===== src/rtl/relay_framer.sv =====
// relay_framer: relay frame controller for the hi_simulate relay path.
// Samples the decoded relay bitstream on a divided symbol tick, tracks reader/tag
// frames through IDLE/LISTEN/MOD and drives mod_type to the modulation front end.
// Optional feature macro: RELAY_FRAME_STATS_EN enables the completed-frame counter;
// without it frame_count is tied to zero and no counter flops are built.
module relay_framer #(
  parameter int               DIV_BITS       = 4,
  parameter int               BUF_W          = 20,
  parameter int               DATA_TAP       = 3,
  parameter int               MAX_FRAME_BITS = 1024,
  parameter logic [BUF_W-1:0] RD_START       = 20'h0000c,
  parameter logic [BUF_W-1:0] RD_END_A       = 20'h00000,
  parameter logic [BUF_W-1:0] RD_END_B       = 20'hc0000,
  parameter logic [BUF_W-1:0] TG_START       = 20'h0000f,
  parameter int               TG_END_LEN     = 12
) (
  input  logic        clk,
  input  logic        reset,
  input  logic [2:0]  relay_mode,
  input  logic        data_in,
  input  logic        relay_raw,
  output logic [2:0]  mod_type,
  output logic        data_out,
  output logic        relay_gate,
  output logic        frame_active,
  output logic        frame_timeout,
  output logic [15:0] frame_count
);

  localparam int                  FB_W    = $clog2(MAX_FRAME_BITS + 1);
  localparam logic [FB_W-1:0]     FB_MAX  = FB_W'(MAX_FRAME_BITS);
  localparam logic [DIV_BITS-1:0] TICK_AT = DIV_BITS'(2 ** (DIV_BITS - 1));

  localparam logic [2:0] MODE_READER   = 3'b101;
  localparam logic [2:0] MODE_TAG      = 3'b110;
  localparam logic [2:0] MT_SNIFFER    = 3'b000;
  localparam logic [2:0] MT_TAG_LISTEN = 3'b001;
  localparam logic [2:0] MT_TAG_MOD    = 3'b010;
  localparam logic [2:0] MT_RDR_LISTEN = 3'b011;
  localparam logic [2:0] MT_RDR_MOD    = 3'b100;

  typedef enum logic [1:0] {
    ST_IDLE   = 2'b00,
    ST_LISTEN = 2'b01,
    ST_MOD    = 2'b10
  } state_t;

  state_t              r_state;
  logic [DIV_BITS-1:0] r_div_cnt;
  logic [BUF_W-1:0]    r_buf;
  logic [2:0]          r_phase;
  logic [FB_W-1:0]     r_fbits;
  logic [2:0]          r_mode;
  logic [2:0]          r_mod_type;
  logic                r_frame_active;
  logic                r_frame_timeout;

  logic                w_tick;
  logic                w_mode_active;
  logic                w_mode_drop;
  logic                w_reader;
  logic [BUF_W-1:0]    w_buf_nxt;
  logic [2:0]          w_phase_nxt;
  logic [FB_W-1:0]     w_fbits_nxt;
  logic                w_start_hit;
  logic                w_end_match;
  logic                w_end_hit;

  // The tick lands mid-way through the divider period.
  assign w_tick        = (r_div_cnt == TICK_AT);
  // Any non-active mode, or a switch between active modes, forces a pass through IDLE.
  assign w_mode_active = (relay_mode == MODE_READER) || (relay_mode == MODE_TAG);
  assign w_mode_drop   = !w_mode_active || ((r_state != ST_IDLE) && (relay_mode != r_mode));
  assign w_reader      = (r_mode == MODE_READER);
  // Pattern matches look at the buffer as it will be after this tick's shift.
  assign w_buf_nxt     = {r_buf[BUF_W-2:0], data_in};
  assign w_phase_nxt   = r_phase + 3'd1;
  assign w_fbits_nxt   = (r_fbits == FB_MAX) ? r_fbits : (r_fbits + FB_W'(1));
  // Frames may only close on a byte boundary of the post-increment phase.
  assign w_end_hit     = (w_phase_nxt == 3'd0) && w_end_match;

  // Select start/end pattern matching for the latched mode.
  always_comb begin
    w_start_hit = 1'b0;
    w_end_match = 1'b0;
    if (w_reader) begin
      w_start_hit = (w_buf_nxt == RD_START);
      w_end_match = (w_buf_nxt == RD_END_A) || (w_buf_nxt == RD_END_B);
    end else begin
      w_start_hit = (w_buf_nxt == TG_START);
      w_end_match = (w_buf_nxt[TG_END_LEN-1:0] == '0);
    end
  end

  // Free-running symbol divider.
  always_ff @(posedge clk) begin
    if (!reset) begin
      r_div_cnt <= '0;
    end else begin
      r_div_cnt <= r_div_cnt + DIV_BITS'(1);
    end
  end

  // Frame state machine with its registered outputs and receive datapath.
  always_ff @(posedge clk) begin
    if (!reset) begin
      r_state         <= ST_IDLE;
      r_buf           <= '0;
      r_phase         <= 3'd0;
      r_fbits         <= '0;
      r_mode          <= 3'b000;
      r_mod_type      <= MT_SNIFFER;
      r_frame_active  <= 1'b0;
      r_frame_timeout <= 1'b0;
    end else if (w_mode_drop) begin
      r_state         <= ST_IDLE;
      r_mod_type      <= MT_SNIFFER;
      r_frame_active  <= 1'b0;
      r_frame_timeout <= 1'b0;
    end else if (r_state == ST_IDLE) begin
      r_state         <= ST_LISTEN;
      r_mode          <= relay_mode;
      r_mod_type      <= (relay_mode == MODE_READER) ? MT_RDR_LISTEN : MT_TAG_LISTEN;
      r_frame_active  <= 1'b0;
      r_frame_timeout <= 1'b0;
    end else if (w_tick) begin
      r_buf           <= w_buf_nxt;
      r_phase         <= w_phase_nxt;
      r_frame_timeout <= 1'b0;
      case (r_state)
        ST_LISTEN: begin
          if (w_start_hit) begin
            r_state        <= ST_MOD;
            r_mod_type     <= w_reader ? MT_RDR_MOD : MT_TAG_MOD;
            r_frame_active <= 1'b1;
            r_phase        <= 3'd0;
            r_fbits        <= '0;
          end else begin
            r_state <= ST_LISTEN;
          end
        end
        ST_MOD: begin
          r_fbits <= w_fbits_nxt;
          if (w_end_hit) begin
            r_state        <= ST_LISTEN;
            r_mod_type     <= w_reader ? MT_RDR_LISTEN : MT_TAG_LISTEN;
            r_frame_active <= 1'b0;
          end else if (w_fbits_nxt == FB_MAX) begin
            r_state         <= ST_LISTEN;
            r_mod_type      <= w_reader ? MT_RDR_LISTEN : MT_TAG_LISTEN;
            r_frame_active  <= 1'b0;
            r_frame_timeout <= 1'b1;
          end else begin
            r_state <= ST_MOD;
          end
        end
        default: begin
          r_state        <= ST_IDLE;
          r_mod_type     <= MT_SNIFFER;
          r_frame_active <= 1'b0;
        end
      endcase
    end else begin
      r_frame_timeout <= 1'b0;
    end
  end

`ifdef RELAY_FRAME_STATS_EN
  logic        w_frame_done;
  logic [15:0] r_frame_count;

  // A frame counts only when it closes on an end pattern, never on timeout.
  assign w_frame_done = !w_mode_drop && (r_state == ST_MOD) && w_tick && w_end_hit;

  // Completed-frame counter, wraps naturally at 16 bits.
  always_ff @(posedge clk) begin
    if (!reset) begin
      r_frame_count <= 16'h0000;
    end else if (w_frame_done) begin
      r_frame_count <= r_frame_count + 16'h0001;
    end else begin
      r_frame_count <= r_frame_count;
    end
  end

  assign frame_count = r_frame_count;
`else
  assign frame_count = 16'h0000;
`endif

  assign mod_type      = r_mod_type;
  assign data_out      = r_buf[DATA_TAP];
  assign relay_gate    = relay_raw & (r_state != ST_MOD);
  assign frame_active  = r_frame_active;
  assign frame_timeout = r_frame_timeout;

endmodule


===== config.mk =====
export PLATFORM = asap7
export DESIGN_NAME = relay_framer
export DESIGN_NICKNAME = d
export VERILOG_FILES = /design/src/rtl/relay_framer.sv
export SDC_FILE = /design/constraint.sdc
export NUM_CORES = 1
export LEC_CHECK = 0
export ABC_AREA = 1
export BUFFER_PORTS_ARGS = -buffer_cell BUFx2_ASAP7_75t_R
export CAP_MARGIN = 30
export CORE_MARGIN = 1
export CORE_UTILIZATION = 50
export CORNER = WC
export CTS_CLUSTER_DIAMETER = 25
export DETAILED_ROUTE_END_ITERATION = 10
export PLACE_DENSITY = 0.68
export SETUP_SLACK_MARGIN = 20.0
export SKIP_CTS_REPAIR_TIMING = 1
export SYNTH_ARGS = -nofsm -noshare
export SYNTH_HDL_FRONTEND = slang
export SYNTH_SLANG_ARGS = --single-unit

===== constraint.sdc =====
# times in ps, capacitances in fF
create_clock -name clk -period 1475 [get_ports clk]
set_input_delay 147.5 -clock clk [delete_from_list [all_inputs] [get_ports clk]]
set_output_delay 147.5 -clock clk [all_outputs]
set_load 0.5 [all_outputs]

* After elaboration in Yosys (flattened, before gate mapping)
Index checks and enable logic that the tools add are counted.
** Word-level totals
- Register bits after elaboration :: 47
- Bits of input ports :: 7
- Output and inout bits :: 23
** Operators by class
- Add/sub/neg operators :: 3
- Eq/ne operators :: 17
- Mux-type cells :: 27
- Bitwise operators :: 6
- Reductions and logical operators :: 21
** Operators by type and width (count)
- 20-bit by 4-bit == test with 1-bit output (second input constant) :: 2
- 3-bit two-way mux :: 8
- 11-bit == test (second input constant) :: 2
- 11-bit two-way mux :: 2
- 11-bit one-hot mux with 2 select lines :: 1
- 20-bit == test (second input constant) :: 1
- 20-bit zero test :: 1
- 12-bit zero test :: 1
- 11-bit by 1-bit adder with 11-bit output (second input constant) :: 1
- 2-bit two-way mux :: 5
- 3-bit == test (second input constant) :: 3
- 3-bit AND reduction :: 3
- 1-bit two-way mux :: 8
- 3-bit inequality test (second input constant) :: 2
- 3-bit one-hot mux with 2 select lines :: 1
- 2-bit nonzero test :: 3
- 6-bit OR reduction :: 1
- 1-bit NOT :: 5
- 5-bit AND reduction :: 1
- 4-bit by 1-bit adder with 4-bit output (second input constant) :: 1
- 4-bit == test (second input constant) :: 1
- 2-bit inequality test (second input constant) :: 2
- 4-bit inequality test (second input constant) :: 1
- 2-bit one-hot mux with 2 select lines :: 1
- 14 further kinds :: 17

* Logic depth before layout (Yosys ltp)
Gate-level depths: netlist of the first run.
- Depth in word-level cells :: 8
- Gate-level depth with buffers :: 13
- Gate-level depth less buffers :: 13

* Least setup slack after synthesis of the first run
No wires, ideal clock.
- Path type :: input to register
- From :: input port relay_mode[1]
- To :: register r_fbits[0]
- Setup time :: 29.9 ps
- Arrival :: 469.6 ps
- Data required time :: 1445.1 ps
- Setup slack :: 975.5 ps
- Stages :: 8
- Cell sequence :: XNOR2x2 OR3x1 NOR2x1 AND3x4 INVx2 BUFx3 OR4x1 AOI21x1
** Between the ends
- Word-level cells in the longest chain between the ends :: 6
** RTL lines
- start, declared :: RTL line 19 : input logic [2:0] relay_mode,
- 3-bit == test :: RTL line 72 : assign w_mode_active = (relay_mode == MODE_READER) || (relay_mode == MODE_TAG);
- 1-bit logical OR :: RTL line 72
- 1-bit zero test :: RTL line 73 : assign w_mode_drop = !w_mode_active || ((r_state != ST_IDLE) && (relay_mode != r_mode));
- 1-bit logical OR (*) :: RTL line 73
- 1-bit NOT (no source line) (*)
- 5-bit AND reduction (no source line) (*)
- end signal, assigned :: RTL line 143 : r_fbits <= w_fbits_nxt;
- end, declared :: RTL line 52 : logic [FB_W-1:0] r_fbits;
Every way passes the cells marked *; elsewhere a longest branch is shown, timed or not.
A chain may end at the register's enable or synchronous reset.

* Final worst setup path of the first run
- From :: register r_state[0]
- To :: output port relay_gate
** Between the ends
- Word-level cells in the longest chain between the ends :: 2
** RTL lines
- start, declared :: RTL line 48 : state_t r_state;
- start signal, assigned :: RTL line 107 : r_state <= ST_IDLE;
- start signal, assigned :: RTL line 116 : r_state <= ST_IDLE;
- start signal, assigned :: RTL line 121 : r_state <= ST_LISTEN;
- 2-bit inequality test :: RTL line 193 : assign relay_gate = relay_raw & (r_state != ST_MOD);
- 1-bit AND :: RTL line 193
- end, declared :: RTL line 24 : output logic relay_gate,
Every way passes these cells.

==> flow_results.xml, run 1 <==
<?xml version="1.0" encoding="UTF-8"?>
<metrics>
  <group name="final_layout">
    <metric name="syn2layout_area_growth" unit="%">7.03</metric>
    <metric name="post-route-cell-area" unit="sq um">45.1</metric>
    <metric name="antenna_cells_inserted" unit="">0</metric>
    <metric name="sequential_cell_area" unit="sq um">13.7</metric>
    <metric name="layout.nets" unit="">363</metric>
    <metric name="fillers" unit="">433</metric>
    <metric name="post_route_cells_drive_above_1_share" unit="">0.280</metric>
    <metric name="total_area_of_multi_input_combinational_cells" unit="sq um">24.0</metric>
  </group>
  <group name="routing">
    <metric name="postRouteAntennaNets" unit="">0</metric>
    <metric name="routed_wl" unit="um">628</metric>
    <metric name="drtPass1Iterations" unit="">2</metric>
    <metric name="post_drt_wl_per_cell" unit="um">1.48</metric>
    <metric name="num_vias" unit="">2599</metric>
    <metric name="drt_drc_violations_left" unit="">0</metric>
    <metric name="drt-initial-drc-count" unit="">23</metric>
    <metric name="via_per_inst" unit="">6.14</metric>
  </group>
  <group name="logic_synthesis">
    <metric name="synth_top_cell_by_area" unit="">DFFHQNx1_ASAP7_75t_R</metric>
    <metric name="synthesis.instances" unit="">347</metric>
    <metric name="netlist-cell-type-count" unit="">33</metric>
    <metric name="synth_area_per_cell" unit="sq um">0.121</metric>
    <metric name="synth_top_cell_area_share" unit="">0.325</metric>
    <metric name="synth.cell_area" unit="sq um">42.1</metric>
    <metric name="postSynthRegisterBits" unit="">47</metric>
    <metric name="ys_seq_area_frac" unit="">0.325</metric>
    <metric name="synth.top_cells.by_area" unit="">DFFHQNx1_ASAP7_75t_R (33%), AOI21x1_ASAP7_75t_R (8.0%), OA21x2_ASAP7_75t_R (7.0%)</metric>
    <metric name="synthesis.yosys.warnings" unit="">1</metric>
  </group>
  <group name="cts">
    <metric name="cts-root-to-sink-buffers" unit="">2</metric>
    <metric name="numCtsBuffers" unit="">5</metric>
    <metric name="clock_tree.htree_level_count" unit="">2</metric>
    <metric name="tritoncts" unit="">done</metric>
    <metric name="clkSlewWorstSetupHoldPaths" unit="ps">74</metric>
    <metric name="cts.sinks" unit="">47</metric>
    <metric name="clock_latency" unit="ps">90</metric>
    <metric name="cts_root_buf" unit="">BUFx2_ASAP7_75t_R</metric>
  </group>
  <group name="critical_path">
    <metric name="crit-reg2reg-launch" unit="">r_mode[0]</metric>
    <metric name="timing.critical_path.depth" unit="">5</metric>
    <metric name="arrival" unit="ps">448</metric>
    <metric name="category_of_the_worst_setup_path_launch_point" unit="">register</metric>
    <metric name="critPathMaxFanout" unit="">8</metric>
    <metric name="critical_path_start_end_classification" unit="">reg -&gt; out</metric>
    <metric name="worst_setup_path_startpoint" unit="">r_state[0]</metric>
    <metric name="crit_path_top_delay_cell" unit="">DFFHQNx1_ASAP7_75t_R</metric>
    <metric name="critical_path.top_delay_family" unit="">buffers and inverters</metric>
    <metric name="reg2reg_to" unit="">r_fbits[0]</metric>
    <metric name="cp_num_buf_inv" unit="">3</metric>
    <metric name="reg_to_reg_slack_setup" unit="ps">905</metric>
    <metric name="cp-endpoint" unit="">relay_gate</metric>
    <metric name="timing.critical_path.mode_cell" unit="">INVx1_ASAP7_75t_R</metric>
    <metric name="worst_ep_required_time" unit="ps">1328</metric>
    <metric name="endpoint_kind" unit="">output port</metric>
    <metric name="r2r.worst_path.cells" unit="">7</metric>
    <metric name="cp_slowest_stage_delay" unit="ps">110</metric>
    <metric name="cp_cell_sequence" unit="">INVx1, NOR2x1, INVx1, AND2x2, BUFx2</metric>
  </group>
  <group name="power_and_ir_drop">
    <metric name="intPower" unit="mW">0.0413</metric>
    <metric name="worst_ir_drop_vdd" unit="mV">0.649</metric>
    <metric name="cellPowerDensity" unit="mW/mm^2">1240</metric>
    <metric name="swShare" unit="">0.248</metric>
    <metric name="power_frac_clock" unit="">0.357</metric>
    <metric name="combPwrFrac" unit="">0.095</metric>
    <metric name="total_power" unit="mW">0.0557</metric>
    <metric name="power.share.sequential" unit="">0.548</metric>
    <metric name="p_switching" unit="mW">0.0138</metric>
    <metric name="cellLeakagePower" unit="nW">582</metric>
  </group>
  <group name="floorplanning">
    <metric name="die_x" unit="um">11.2</metric>
    <metric name="initial_utilization" unit="">0.518</metric>
    <metric name="boundaryPins" unit="">30</metric>
    <metric name="rows" unit="">33</metric>
    <metric name="die_y" unit="um">11.2</metric>
    <metric name="design.die.area" unit="sq um">125</metric>
    <metric name="core-area" unit="sq um">81.3</metric>
  </group>
  <group name="global_routing">
    <metric name="grt_max_degree" unit="">36</metric>
    <metric name="grt_pass1_vias" unit="">2587</metric>
    <metric name="globalRouteTotalUtil" unit="">0.0657</metric>
    <metric name="grt_first_pass_wirelength" unit="um">1080</metric>
    <metric name="overflow" unit="">0</metric>
  </group>
  <group name="timing">
    <metric name="report.final.hold_viol_count" unit="">0</metric>
    <metric name="rsz0062_at_grt" unit="">no</metric>
    <metric name="worst_pin_slew" unit="ps">244</metric>
    <metric name="min_period" unit="ps">596</metric>
    <metric name="slew_headroom" unit="">0.238</metric>
    <metric name="fin_tns_setup" unit="ps">0</metric>
    <metric name="final_min_period_over_clock_period" unit="">0.404</metric>
    <metric name="final-setup-viol-count" unit="">0</metric>
    <metric name="fmax" unit="MHz">1680</metric>
    <metric name="drv_slew" unit="">0</metric>
    <metric name="clock-skew-final" unit="ps">9.70</metric>
  </group>
  <group name="placed_design">
    <metric name="post-dp-hpwl" unit="um">492</metric>
    <metric name="gp_congestion" unit="">0.564</metric>
    <metric name="placement.cell_area" unit="sq um">43.6</metric>
    <metric name="port_buffers" unit="">13</metric>
  </group>
  <group name="job">
    <metric name="maxCapViolations" unit="">0</metric>
  </group>
  <group name="outcome">
    <metric name="run_status" unit="">finished, final reports clean</metric>
  </group>
  <group name="min_path">
    <metric name="worstHoldPathType" unit="">reg -&gt; reg</metric>
  </group>
</metrics>
==> per-layer routing <==
metal	track usage	routed length, um	vias up
M1	-	-	1106
M2	0.140	257	1380
M3	0.138	309	91
M4	0.0205	40	22
M5	0.0199	21	0
M6	0	0	0
M7	0	0	-
==> area by class of cell <==
type,count,share of cell area
Inverter,51,0.0501
Tie cell,16,0.0155
Sequential cell,47,0.304
Clock buffer,6,0.0178
Multi-Input combinational cell,221,0.533
Timing Repair Buffer,14,0.0226
Tap cell,66,0.0427
Clock inverter,2,0.0142
==> synth_stat cells <==
master / n
AND3x1_ASAP7_75t_R: 17
BUFx3_ASAP7_75t_R: 3
AO31x2_ASAP7_75t_R: 1
AND2x4_ASAP7_75t_R: 2
XNOR2x2_ASAP7_75t_R: 4
INVx1_ASAP7_75t_R: 49
NAND3x1_ASAP7_75t_R: 4
NAND2x1_ASAP7_75t_R: 18
OR5x1_ASAP7_75t_R: 1
NOR2x1_ASAP7_75t_R: 24
OR3x1_ASAP7_75t_R: 7
NAND3x2_ASAP7_75t_R: 2
TIELOx1_ASAP7_75t_R: 1
OA211x2_ASAP7_75t_R: 1
DFFHQNx1_ASAP7_75t_R: 47
OR2x2_ASAP7_75t_R: 2
OA21x2_ASAP7_75t_R: 29
AND4x1_ASAP7_75t_R: 5
BUFx2_ASAP7_75t_R: 23
OR4x1_ASAP7_75t_R: 1
INVx2_ASAP7_75t_R: 2
AND3x4_ASAP7_75t_R: 1
AOI21x1_ASAP7_75t_R: 29
AO21x1_ASAP7_75t_R: 21
NOR3x1_ASAP7_75t_R: 1
XOR2x2_ASAP7_75t_R: 7
BUFx6f_ASAP7_75t_R: 1
AND2x2_ASAP7_75t_R: 17
NAND2x2_ASAP7_75t_R: 3
NOR2x2_ASAP7_75t_R: 7
AOI211x1_ASAP7_75t_R: 2
OAI21x1_ASAP7_75t_R: 13
XOR2x1_ASAP7_75t_R: 2
==> kinds of logic after synthesis <==
family          after synthesis  synth area share
xor+xnor                     13            0.0502
flops                        47             0.325
other cells                   1           0.00104
simple gates                112             0.273
compound gates               96             0.247
buf+inv                      78             0.103
==> worst register-to-register path, stage delays in order (launching register included) <==
cell	delay, ps
DFFHQNx1_ASAP7_75t_R	109
XNOR2x2_ASAP7_75t_R	61
OR3x1_ASAP7_75t_R	47
NOR2x1_ASAP7_75t_R	35
AND3x4_ASAP7_75t_R	78
INVx2_ASAP7_75t_R	108
OR4x1_ASAP7_75t_R	93
AOI21x1_ASAP7_75t_R	19
==> state kept, by name, summed over array words and instances, names as in the netlist <==
signal,cells
mod_type,3
r_phase,3
r_state,2
r_buf,19
r_div_cnt,4
r_fbits,11
r_mode,3
frame_timeout,1
frame_active,1
==> power groups by stage <==
stage	combinational, mW	sequential (mW)	clock, mW
after CTS	0.00531	0.0305	0.0201
final	0.00530	0.0305	0.0199
after global routing	0.00562	0.0306	0.0211
after detailed placement	0.00528	0.0317	0
after floorplan	0.00521	0.0317	0
after global placement	0.00525	0.0317	0
==> metrics by stage <==
step           hold WS (ps)  setup slack, ps  cells   util
2_1_floorplan          75.4              975    362      -
3_3_place_gp           80.0              843    415  0.536
3_5_place_dp           80.5              836    415  0.536
4_1_cts                78.5              871    423  0.554
5_1_grt                81.5              854    423  0.554
6_report               78.3              879    423  0.554
==> worst min path at each step <==
stage,from,to,depth (start not counted)
floorplan,mod_type[0],mod_type[0],1
global route,data_in,r_buf[0],2
CTS,mod_type[0],mod_type[0],1
detailed placement,mod_type[0],mod_type[0],1
finish,mod_type[0],mod_type[0],1
global placement,mod_type[0],mod_type[0],1
==> placed cells by master, fill, tap and decap left out <==
cell type,netlist,final
NOR3x1_ASAP7_75t_R,1,1
AND3x4_ASAP7_75t_R,1,1
AND4x1_ASAP7_75t_R,5,5
AND3x1_ASAP7_75t_R,17,17
INVx2_ASAP7_75t_R,2,2
BUFx24_ASAP7_75t_R,0,1
NAND3x2_ASAP7_75t_R,2,2
INVx1_ASAP7_75t_R,49,49
AO31x2_ASAP7_75t_R,1,1
DFFHQNx1_ASAP7_75t_R,47,47
AO21x1_ASAP7_75t_R,21,21
CKINVDCx5p33_ASAP7_75t_R,0,2
OR5x1_ASAP7_75t_R,1,1
XNOR2x2_ASAP7_75t_R,4,4
OA21x2_ASAP7_75t_R,29,29
NAND3x1_ASAP7_75t_R,4,4
NAND2x2_ASAP7_75t_R,3,3
BUFx2_ASAP7_75t_R,23,19
TIELOx1_ASAP7_75t_R,1,16
XOR2x2_ASAP7_75t_R,7,7
OR2x2_ASAP7_75t_R,2,2
NOR2x2_ASAP7_75t_R,7,7
OR3x1_ASAP7_75t_R,7,7
AOI211x1_ASAP7_75t_R,2,2
XOR2x1_ASAP7_75t_R,2,2
OR4x1_ASAP7_75t_R,1,1
NAND2x1_ASAP7_75t_R,18,18
OAI21x1_ASAP7_75t_R,13,13
AND2x4_ASAP7_75t_R,2,2
OA211x2_ASAP7_75t_R,1,1
AOI21x1_ASAP7_75t_R,29,29
NOR2x1_ASAP7_75t_R,24,24
AND2x2_ASAP7_75t_R,17,17
Note: power is estimated with default switching activity, not from simulation.
==> run 2: changes to the inputs <==
--- a/config.mk
+++ b/config.mk
@@ -5,7 +5,7 @@
 export SDC_FILE = /design/constraint.sdc
 export NUM_CORES = 1
 export LEC_CHECK = 0
-export ABC_AREA = 1
+export ABC_AREA = 0
 export BUFFER_PORTS_ARGS = -buffer_cell BUFx2_ASAP7_75t_R
 export CAP_MARGIN = 30
 export CORE_MARGIN = 1
==> constraint.sdc (replaced) <==
# times in ps, capacitances in fF
create_clock -name clk -period 565 [get_ports clk]
set_input_delay 56.5 -clock clk [delete_from_list [all_inputs] [get_ports clk]]
set_output_delay 56.5 -clock clk [all_outputs]
set_load 0.5 [all_outputs]
==> flow_results.xml, run 2 <==
<?xml version="1.0" encoding="UTF-8"?>
<metrics>
  <group name="power_and_ir_drop">
    <metric name="worst_ir_drop_vdd" unit="mV">1.16</metric>
    <metric name="p_switching" unit="mW">0.0310</metric>
    <metric name="total_power" unit="mW">0.138</metric>
    <metric name="cellLeakagePower" unit="nW">532</metric>
    <metric name="combPwrFrac" unit="">0.052</metric>
    <metric name="intPower" unit="mW">0.106</metric>
    <metric name="cellPowerDensity" unit="mW/mm^2">3500</metric>
    <metric name="power.share.sequential" unit="">0.578</metric>
    <metric name="swShare" unit="">0.225</metric>
    <metric name="power_frac_clock" unit="">0.370</metric>
  </group>
  <group name="placed_design">
    <metric name="gp_congestion" unit="">0.560</metric>
    <metric name="placed_cells" unit="">375</metric>
    <metric name="post-dp-hpwl" unit="um">401</metric>
    <metric name="placement.cell_area" unit="sq um">38.3</metric>
    <metric name="port_buffers" unit="">13</metric>
  </group>
  <group name="critical_path">
    <metric name="r2r.worst_path.cells" unit="">7</metric>
    <metric name="timing.critical_path.depth" unit="">7</metric>
    <metric name="crit_path_top_delay_cell" unit="">DFFHQNx1_ASAP7_75t_R</metric>
    <metric name="reg_to_reg_slack_setup" unit="ps">41</metric>
    <metric name="cp_slowest_stage_delay" unit="ps">115</metric>
    <metric name="cp_cell_sequence" unit="">OR5x1, XNOR2x1, OA221x2, OA211x2, OA211x2, OA211x2, OA21x2</metric>
    <metric name="endpoint_kind" unit="">register</metric>
    <metric name="critical_path.top_delay_family" unit="">compound AO/OA/AOI/OAI gates</metric>
    <metric name="category_of_the_worst_setup_path_launch_point" unit="">register</metric>
    <metric name="arrival" unit="ps">618</metric>
    <metric name="crit-reg2reg-launch" unit="">r_fbits[4]</metric>
    <metric name="timing.critical_path.mode_cell" unit="">OA211x2_ASAP7_75t_R</metric>
    <metric name="reg2reg_to" unit="">mod_type[1]</metric>
    <metric name="critPathMaxFanout" unit="">5</metric>
    <metric name="worst_ep_required_time" unit="ps">659</metric>
    <metric name="critical_path_start_end_classification" unit="">reg -&gt; reg</metric>
    <metric name="cp_num_buf_inv" unit="">0</metric>
  </group>
  <group name="floorplanning">
    <metric name="design.die.area" unit="sq um">115</metric>
    <metric name="rows" unit="">32</metric>
    <metric name="core-area" unit="sq um">75.1</metric>
    <metric name="initial_utilization" unit="">0.508</metric>
    <metric name="boundaryPins" unit="">30</metric>
    <metric name="die_x" unit="um">10.7</metric>
    <metric name="die_y" unit="um">10.7</metric>
  </group>
  <group name="final_layout">
    <metric name="sequential_cell_area" unit="sq um">13.7</metric>
    <metric name="fillers" unit="">408</metric>
    <metric name="layout.nets" unit="">325</metric>
    <metric name="layoutNonFillerInstCount" unit="">383</metric>
    <metric name="post_route_cells_drive_above_1_share" unit="">0.329</metric>
    <metric name="fin_util" unit="">0.523</metric>
    <metric name="flip_flop_count_of_the_largest_register_after_layout" unit="">19</metric>
    <metric name="layout.cells.most_common_list" unit="">INVx1_ASAP7_75t_R (47), DFFHQNx1_ASAP7_75t_R (47), OA211x2_ASAP7_75t_R (29), BUFx2_ASAP7_75t_R (26), NAND2x1_ASAP7_75t_R (25)</metric>
    <metric name="total_area_of_multi_input_combinational_cells" unit="sq um">18.3</metric>
    <metric name="top_register" unit="">r_buf</metric>
    <metric name="syn2layout_area_growth" unit="%">3.10</metric>
    <metric name="antenna_cells_inserted" unit="">0</metric>
    <metric name="post-route-cell-area" unit="sq um">39.3</metric>
    <metric name="reg.largest.list" unit="">r_buf: 19 flops, r_fbits: 11 flops, r_div_cnt: 4 flops</metric>
  </group>
  <group name="min_path">
    <metric name="timing.hold.worst_endpoint" unit="">r_buf[0]</metric>
    <metric name="worstHoldPathType" unit="">in -&gt; reg</metric>
    <metric name="hp-start" unit="">data_in</metric>
    <metric name="worst_hold_path.num_cells" unit="">4</metric>
  </group>
  <group name="outcome">
    <metric name="run_status" unit="">finished, final reports clean</metric>
  </group>
  <group name="timing">
    <metric name="final_min_period_over_clock_period" unit="">0.928</metric>
    <metric name="clock-skew-final" unit="ps">13.5</metric>
    <metric name="rsz0062_at_grt" unit="">no</metric>
    <metric name="fmax" unit="MHz">1910</metric>
    <metric name="drv_slew" unit="">0</metric>
    <metric name="slew_headroom" unit="">0.364</metric>
    <metric name="worst_pin_slew" unit="ps">204</metric>
    <metric name="final-setup-viol-count" unit="">0</metric>
    <metric name="min_period" unit="ps">524</metric>
    <metric name="fin_tns_setup" unit="ps">0</metric>
    <metric name="report.final.hold_viol_count" unit="">0</metric>
  </group>
  <group name="global_routing">
    <metric name="grt_first_pass_wirelength" unit="um">958</metric>
    <metric name="grt_pass1_vias" unit="">2259</metric>
    <metric name="globalRouteTotalUtil" unit="">0.0634</metric>
    <metric name="grt_max_degree" unit="">44</metric>
    <metric name="overflow" unit="">0</metric>
  </group>
  <group name="logic_synthesis">
    <metric name="synthesis.instances" unit="">328</metric>
    <metric name="post-synth-top-count-cell" unit="">BUFx2_ASAP7_75t_R</metric>
    <metric name="netlist-cell-type-count" unit="">32</metric>
    <metric name="synth_top_cell_by_area" unit="">DFFHQNx1_ASAP7_75t_R</metric>
    <metric name="synth_top_cell_area_share" unit="">0.359</metric>
    <metric name="synth_top_flop_cell" unit="">DFFHQNx1_ASAP7_75t_R</metric>
    <metric name="synth_area_per_cell" unit="sq um">0.116</metric>
    <metric name="postSynthRegisterBits" unit="">47</metric>
    <metric name="synth.top_cells.by_area" unit="">DFFHQNx1_ASAP7_75t_R (36%), BUFx2_ASAP7_75t_R (9.8%), OA211x2_ASAP7_75t_R (8.9%)</metric>
    <metric name="synthesis.yosys.warnings" unit="">1</metric>
    <metric name="synth_async_sr_flop_share" unit="">0</metric>
    <metric name="synth.cell_area" unit="sq um">38.1</metric>
    <metric name="ys_seq_area_frac" unit="">0.359</metric>
    <metric name="synth_top_cells_by_count" unit="">BUFx2_ASAP7_75t_R (51), DFFHQNx1_ASAP7_75t_R (47), INVx1_ASAP7_75t_R (47)</metric>
  </group>
  <group name="cts">
    <metric name="clock_tree.htree_level_count" unit="">2</metric>
    <metric name="cts-root-to-sink-buffers" unit="">2</metric>
    <metric name="clock_latency" unit="ps">88</metric>
    <metric name="tritoncts" unit="">done</metric>
    <metric name="clkSlewWorstSetupHoldPaths" unit="ps">76</metric>
    <metric name="cts_root_buf" unit="">BUFx2_ASAP7_75t_R</metric>
    <metric name="numCtsBuffers" unit="">5</metric>
    <metric name="cts.sinks" unit="">47</metric>
  </group>
  <group name="routing">
    <metric name="m4RoutedLength" unit="um">44</metric>
    <metric name="num_vias" unit="">2476</metric>
    <metric name="drt-initial-drc-count" unit="">80</metric>
    <metric name="drt_drc_violations_left" unit="">0</metric>
    <metric name="m3_routed_wl" unit="um">261</metric>
    <metric name="via_per_inst" unit="">6.46</metric>
    <metric name="drtPass1Iterations" unit="">2</metric>
    <metric name="postRouteAntennaNets" unit="">0</metric>
    <metric name="route.layer.m2.wl" unit="um">247</metric>
    <metric name="routed_wl" unit="um">573</metric>
    <metric name="post_drt_wl_per_cell" unit="um">1.50</metric>
  </group>
  <group name="job">
    <metric name="maxCapViolations" unit="">0</metric>
  </group>
</metrics>
-- run 2: cell count changes in the layout (fill, tap and decap cells not counted), sizes merged, moves of 9 or more --
cell   delta
AOI21    -28
OA211    +28
NOR2     -17
OA21     -11
OAI21    -11
AO21     -10
BUF       +9
-- run 2: layer usage --
layer,vias to the layer above,part of all wire,global-route usage
M1,1029,-,-
M4,20,0.077,0.0219
M5,0,0.033,0.0216
M6,0,0,0
M2,1332,0.43,0.149
M3,95,0.46,0.119
M7,-,0,0
-- run 2: how the worst max path moves through the flow --
stage	startpoint	to	slack [ps]
floorplan	r_mode[1]	r_buf[17]	54
global placement	r_fbits[4]	mod_type[1]	46
detailed placement	r_fbits[4]	mod_type[1]	43
CTS	r_fbits[4]	mod_type[1]	38
global route	r_fbits[4]	mod_type[1]	29
finish	r_fbits[4]	mod_type[1]	41
-- run 2: layout make-up --
type / instances / share of cell area
multi-input combinational: 179 / 0.466
sequential: 47 / 0.349
inverter: 47 / 0.0523
tie: 16 / 0.0178
clock buffer: 7 / 0.0234
clock inverter: 1 / 0.00260
timing repair buffer: 22 / 0.0419
tap: 64 / 0.0475
-- run 2: logic make-up after synthesis --
kind of cell	after synthesis	share of synthesized area
AOI/OAI and AO/OA	71	0.208
and+or+nand+nor	102	0.247
other	1	0.00115
DFF	47	0.359
buffers and inverters	101	0.159
xor gates and xnor gates	6	0.0256
-- run 2: power groups by stage --
stage | sequential (mW) | combinational, mW | clock, mW
after detailed placement | 0.0827 | 0.00706 | 0
final | 0.0795 | 0.00713 | 0.0509
after floorplan | 0.0824 | 0.00773 | 0
after CTS | 0.0795 | 0.00707 | 0.0515
after global routing | 0.0797 | 0.00760 | 0.0537
after global placement | 0.0827 | 0.00698 | 0
-- run 2: worst register-to-register path, stage by stage, from the launching register on --
cell and delay [ps]:
DFFHQNx1_ASAP7_75t_R 115, OR5x1_ASAP7_75t_R 101, XNOR2x1_ASAP7_75t_R 48, OA221x2_ASAP7_75t_R 44
OA211x2_ASAP7_75t_R 65, OA211x2_ASAP7_75t_R 64, OA211x2_ASAP7_75t_R 59, OA21x2_ASAP7_75t_R 37
-- run 2: stage by stage --
step                      worst slack (ps)  hold WS [ps]
after floorplan                       54.1          88.6
after global placement                45.6           102
after detailed placement              42.8           103
after CTS                             38.2          39.1
after global routing                  28.9          36.2
final                                 40.9          39.7
==> run 3: changes to the inputs <==
--- a/config.mk
+++ b/config.mk
@@ -8,6 +8,7 @@
 export ABC_AREA = 0
 export BUFFER_PORTS_ARGS = -buffer_cell BUFx2_ASAP7_75t_R
 export CAP_MARGIN = 30
+export CORE_ASPECT_RATIO = 1.1
 export CORE_MARGIN = 1
 export CORE_UTILIZATION = 50
 export CORNER = WC
==> flow_results.xml, run 3 (synthesis gave the netlist of run 2 again) <==
<?xml version="1.0" encoding="UTF-8"?>
<metrics>
  <group name="outcome">
    <metric name="run_status" unit="">finished, final reports clean</metric>
  </group>
  <group name="critical_path">
    <metric name="critical_path.top_delay_family" unit="">compound AO/OA/AOI/OAI gates</metric>
    <metric name="critPathMaxFanout" unit="">5</metric>
    <metric name="arrival" unit="ps">626</metric>
    <metric name="endpoint_kind" unit="">register</metric>
    <metric name="timing.critical_path.mode_cell" unit="">OA211x2_ASAP7_75t_R</metric>
    <metric name="category_of_the_worst_setup_path_launch_point" unit="">register</metric>
    <metric name="cp_num_buf_inv" unit="">0</metric>
    <metric name="r2r.worst_path.cells" unit="">7</metric>
    <metric name="critical_path_start_end_classification" unit="">reg -&gt; reg</metric>
    <metric name="timing.critical_path.depth" unit="">7</metric>
    <metric name="cp_slowest_stage_delay" unit="ps">117</metric>
    <metric name="crit_path_top_delay_cell" unit="">DFFHQNx1_ASAP7_75t_R</metric>
    <metric name="cp_cell_sequence" unit="">OR5x1, XNOR2x1, OA221x2, OA211x2, OA211x2, OA211x2, OA21x2</metric>
    <metric name="worst_ep_required_time" unit="ps">657</metric>
  </group>
  <group name="placed_design">
    <metric name="gp_congestion" unit="">0.574</metric>
    <metric name="placed_cells" unit="">377</metric>
    <metric name="post-dp-hpwl" unit="um">422</metric>
    <metric name="port_buffers" unit="">13</metric>
  </group>
  <group name="timing">
    <metric name="rsz0062_at_grt" unit="">no</metric>
    <metric name="final_min_period_over_clock_period" unit="">0.945</metric>
    <metric name="fin_tns_setup" unit="ps">0</metric>
    <metric name="final-setup-viol-count" unit="">0</metric>
    <metric name="report.final.hold_viol_count" unit="">0</metric>
    <metric name="slew_headroom" unit="">0.364</metric>
    <metric name="worst_pin_slew" unit="ps">204</metric>
    <metric name="drv_slew" unit="">0</metric>
    <metric name="fmax" unit="MHz">1870</metric>
    <metric name="clock-skew-final" unit="ps">12.9</metric>
    <metric name="min_period" unit="ps">534</metric>
  </group>
  <group name="floorplanning">
    <metric name="core-area" unit="sq um">73.6</metric>
    <metric name="boundaryPins" unit="">30</metric>
    <metric name="die_y" unit="um">11.2</metric>
    <metric name="die_x" unit="um">10.3</metric>
    <metric name="design.die.area" unit="sq um">115</metric>
    <metric name="initial_utilization" unit="">0.518</metric>
    <metric name="rows" unit="">33</metric>
  </group>
  <group name="power_and_ir_drop">
    <metric name="combPwrFrac" unit="">0.057</metric>
    <metric name="power.share.sequential" unit="">0.640</metric>
    <metric name="worst_ir_drop_vdd" unit="mV">0.941</metric>
    <metric name="total_power" unit="mW">0.124</metric>
    <metric name="swShare" unit="">0.259</metric>
    <metric name="p_switching" unit="mW">0.0321</metric>
    <metric name="cellPowerDensity" unit="mW/mm^2">3190</metric>
    <metric name="power_frac_clock" unit="">0.302</metric>
    <metric name="cellLeakagePower" unit="nW">522</metric>
    <metric name="intPower" unit="mW">0.0916</metric>
  </group>
  <group name="routing">
    <metric name="via_per_inst" unit="">6.38</metric>
    <metric name="num_vias" unit="">2458</metric>
    <metric name="drtPass1Iterations" unit="">2</metric>
    <metric name="routed_wl" unit="um">589</metric>
    <metric name="drt-initial-drc-count" unit="">74</metric>
    <metric name="post_drt_wl_per_cell" unit="um">1.53</metric>
    <metric name="drt_drc_violations_left" unit="">0</metric>
    <metric name="postRouteAntennaNets" unit="">0</metric>
  </group>
  <group name="final_layout">
    <metric name="flip_flop_count_of_the_largest_register_after_layout" unit="">19</metric>
    <metric name="post_route_cells_drive_above_1_share" unit="">0.329</metric>
    <metric name="layout.nets" unit="">325</metric>
    <metric name="layout.cells.most_common_list" unit="">INVx1_ASAP7_75t_R (47), DFFHQNx1_ASAP7_75t_R (47), OA211x2_ASAP7_75t_R (29), BUFx2_ASAP7_75t_R (26), NAND2x1_ASAP7_75t_R (25)</metric>
    <metric name="layoutNonFillerInstCount" unit="">385</metric>
    <metric name="top_register" unit="">r_buf</metric>
    <metric name="fillers" unit="">398</metric>
    <metric name="antenna_cells_inserted" unit="">0</metric>
    <metric name="reg.largest.list" unit="">r_buf: 19 flops, r_fbits: 11 flops, r_div_cnt: 4 flops</metric>
    <metric name="syn2layout_area_growth" unit="%">2.22</metric>
  </group>
  <group name="global_routing">
    <metric name="grt_max_degree" unit="">44</metric>
    <metric name="grt_pass1_vias" unit="">2338</metric>
    <metric name="grt_first_pass_wirelength" unit="um">993</metric>
    <metric name="globalRouteTotalUtil" unit="">0.0641</metric>
    <metric name="overflow" unit="">0</metric>
  </group>
  <group name="cts">
    <metric name="clkSlewWorstSetupHoldPaths" unit="ps">77</metric>
    <metric name="cts.sinks" unit="">47</metric>
    <metric name="numCtsBuffers" unit="">5</metric>
    <metric name="clock_latency" unit="ps">89</metric>
    <metric name="tritoncts" unit="">done</metric>
    <metric name="cts_root_buf" unit="">BUFx2_ASAP7_75t_R</metric>
    <metric name="cts-root-to-sink-buffers" unit="">2</metric>
    <metric name="clock_tree.htree_level_count" unit="">2</metric>
  </group>
  <group name="job">
    <metric name="maxCapViolations" unit="">0</metric>
  </group>
  <group name="min_path">
    <metric name="worstHoldPathType" unit="">in -&gt; reg</metric>
    <metric name="worst_hold_path.num_cells" unit="">4</metric>
  </group>
</metrics>
run 3: per-layer routing:
metal	GRT usage	up-vias	wire (um)	part of all wire
M4	0.0180	19	31	0.053
M5	0.0203	0	18	0.031
M6	0	0	0	0
M2	0.146	1304	253	0.43
M3	0.127	106	285	0.48
M7	0	-	0	0
M1	-	1029	-	-
run 3: worst min-delay path, stage by stage:
cell                 delay, ps
BUFx2_ASAP7_75t_R           24
INVx1_ASAP7_75t_R           19
NAND2x1_ASAP7_75t_R         14
OA211x2_ASAP7_75t_R         49
run 3: through the flow:
step                instance area (sq um)  setup slack [ps]   util  hold WS [ps]
global route                         39.0              22.4  0.529          37.3
floorplan                            38.8              54.1      -          88.6
global placement                     38.3              46.4  0.520           102
finish                               39.0              31.2  0.529          39.8
detailed placement                   38.3              39.9  0.520           105
CTS                                  39.0              30.5  0.529          39.6
run 3: final cells by class:
cell class | count | area [sq um] | area share
tie | 16 | 0.700 | 0.0180
clock inverter | 3 | 0.292 | 0.00748
inverter | 47 | 2.06 | 0.0527
multi-input combinational | 179 | 18.3 | 0.470
sequential | 47 | 13.7 | 0.352
tap | 66 | 1.92 | 0.0494
clock buffer | 5 | 0.365 | 0.00935
timing repair buffer | 22 | 1.62 | 0.0415
run 3: path summary, 6_finish.rpt:
check / slack (ps) / endpoint / from
worst max register to register: 31 / mod_type[1] / r_fbits[4]
worst min-delay path: 40 / r_buf[0] / data_in
worst min register to register: 103 / r_div_cnt[2] / r_div_cnt[2]
worst max-delay path: 31 / mod_type[1] / r_fbits[4]
run 3: power by group through the flow:
stage	clock (mW)	combinational [mW]	sequential, mW
3_3_place_gp	0	0.00697	0.0827
6_report	0.0376	0.00712	0.0795
2_1_floorplan	0	0.00773	0.0824
4_1_cts	0.0381	0.00706	0.0795
5_1_grt	0.0400	0.00760	0.0797
3_5_place_dp	0	0.00703	0.0827
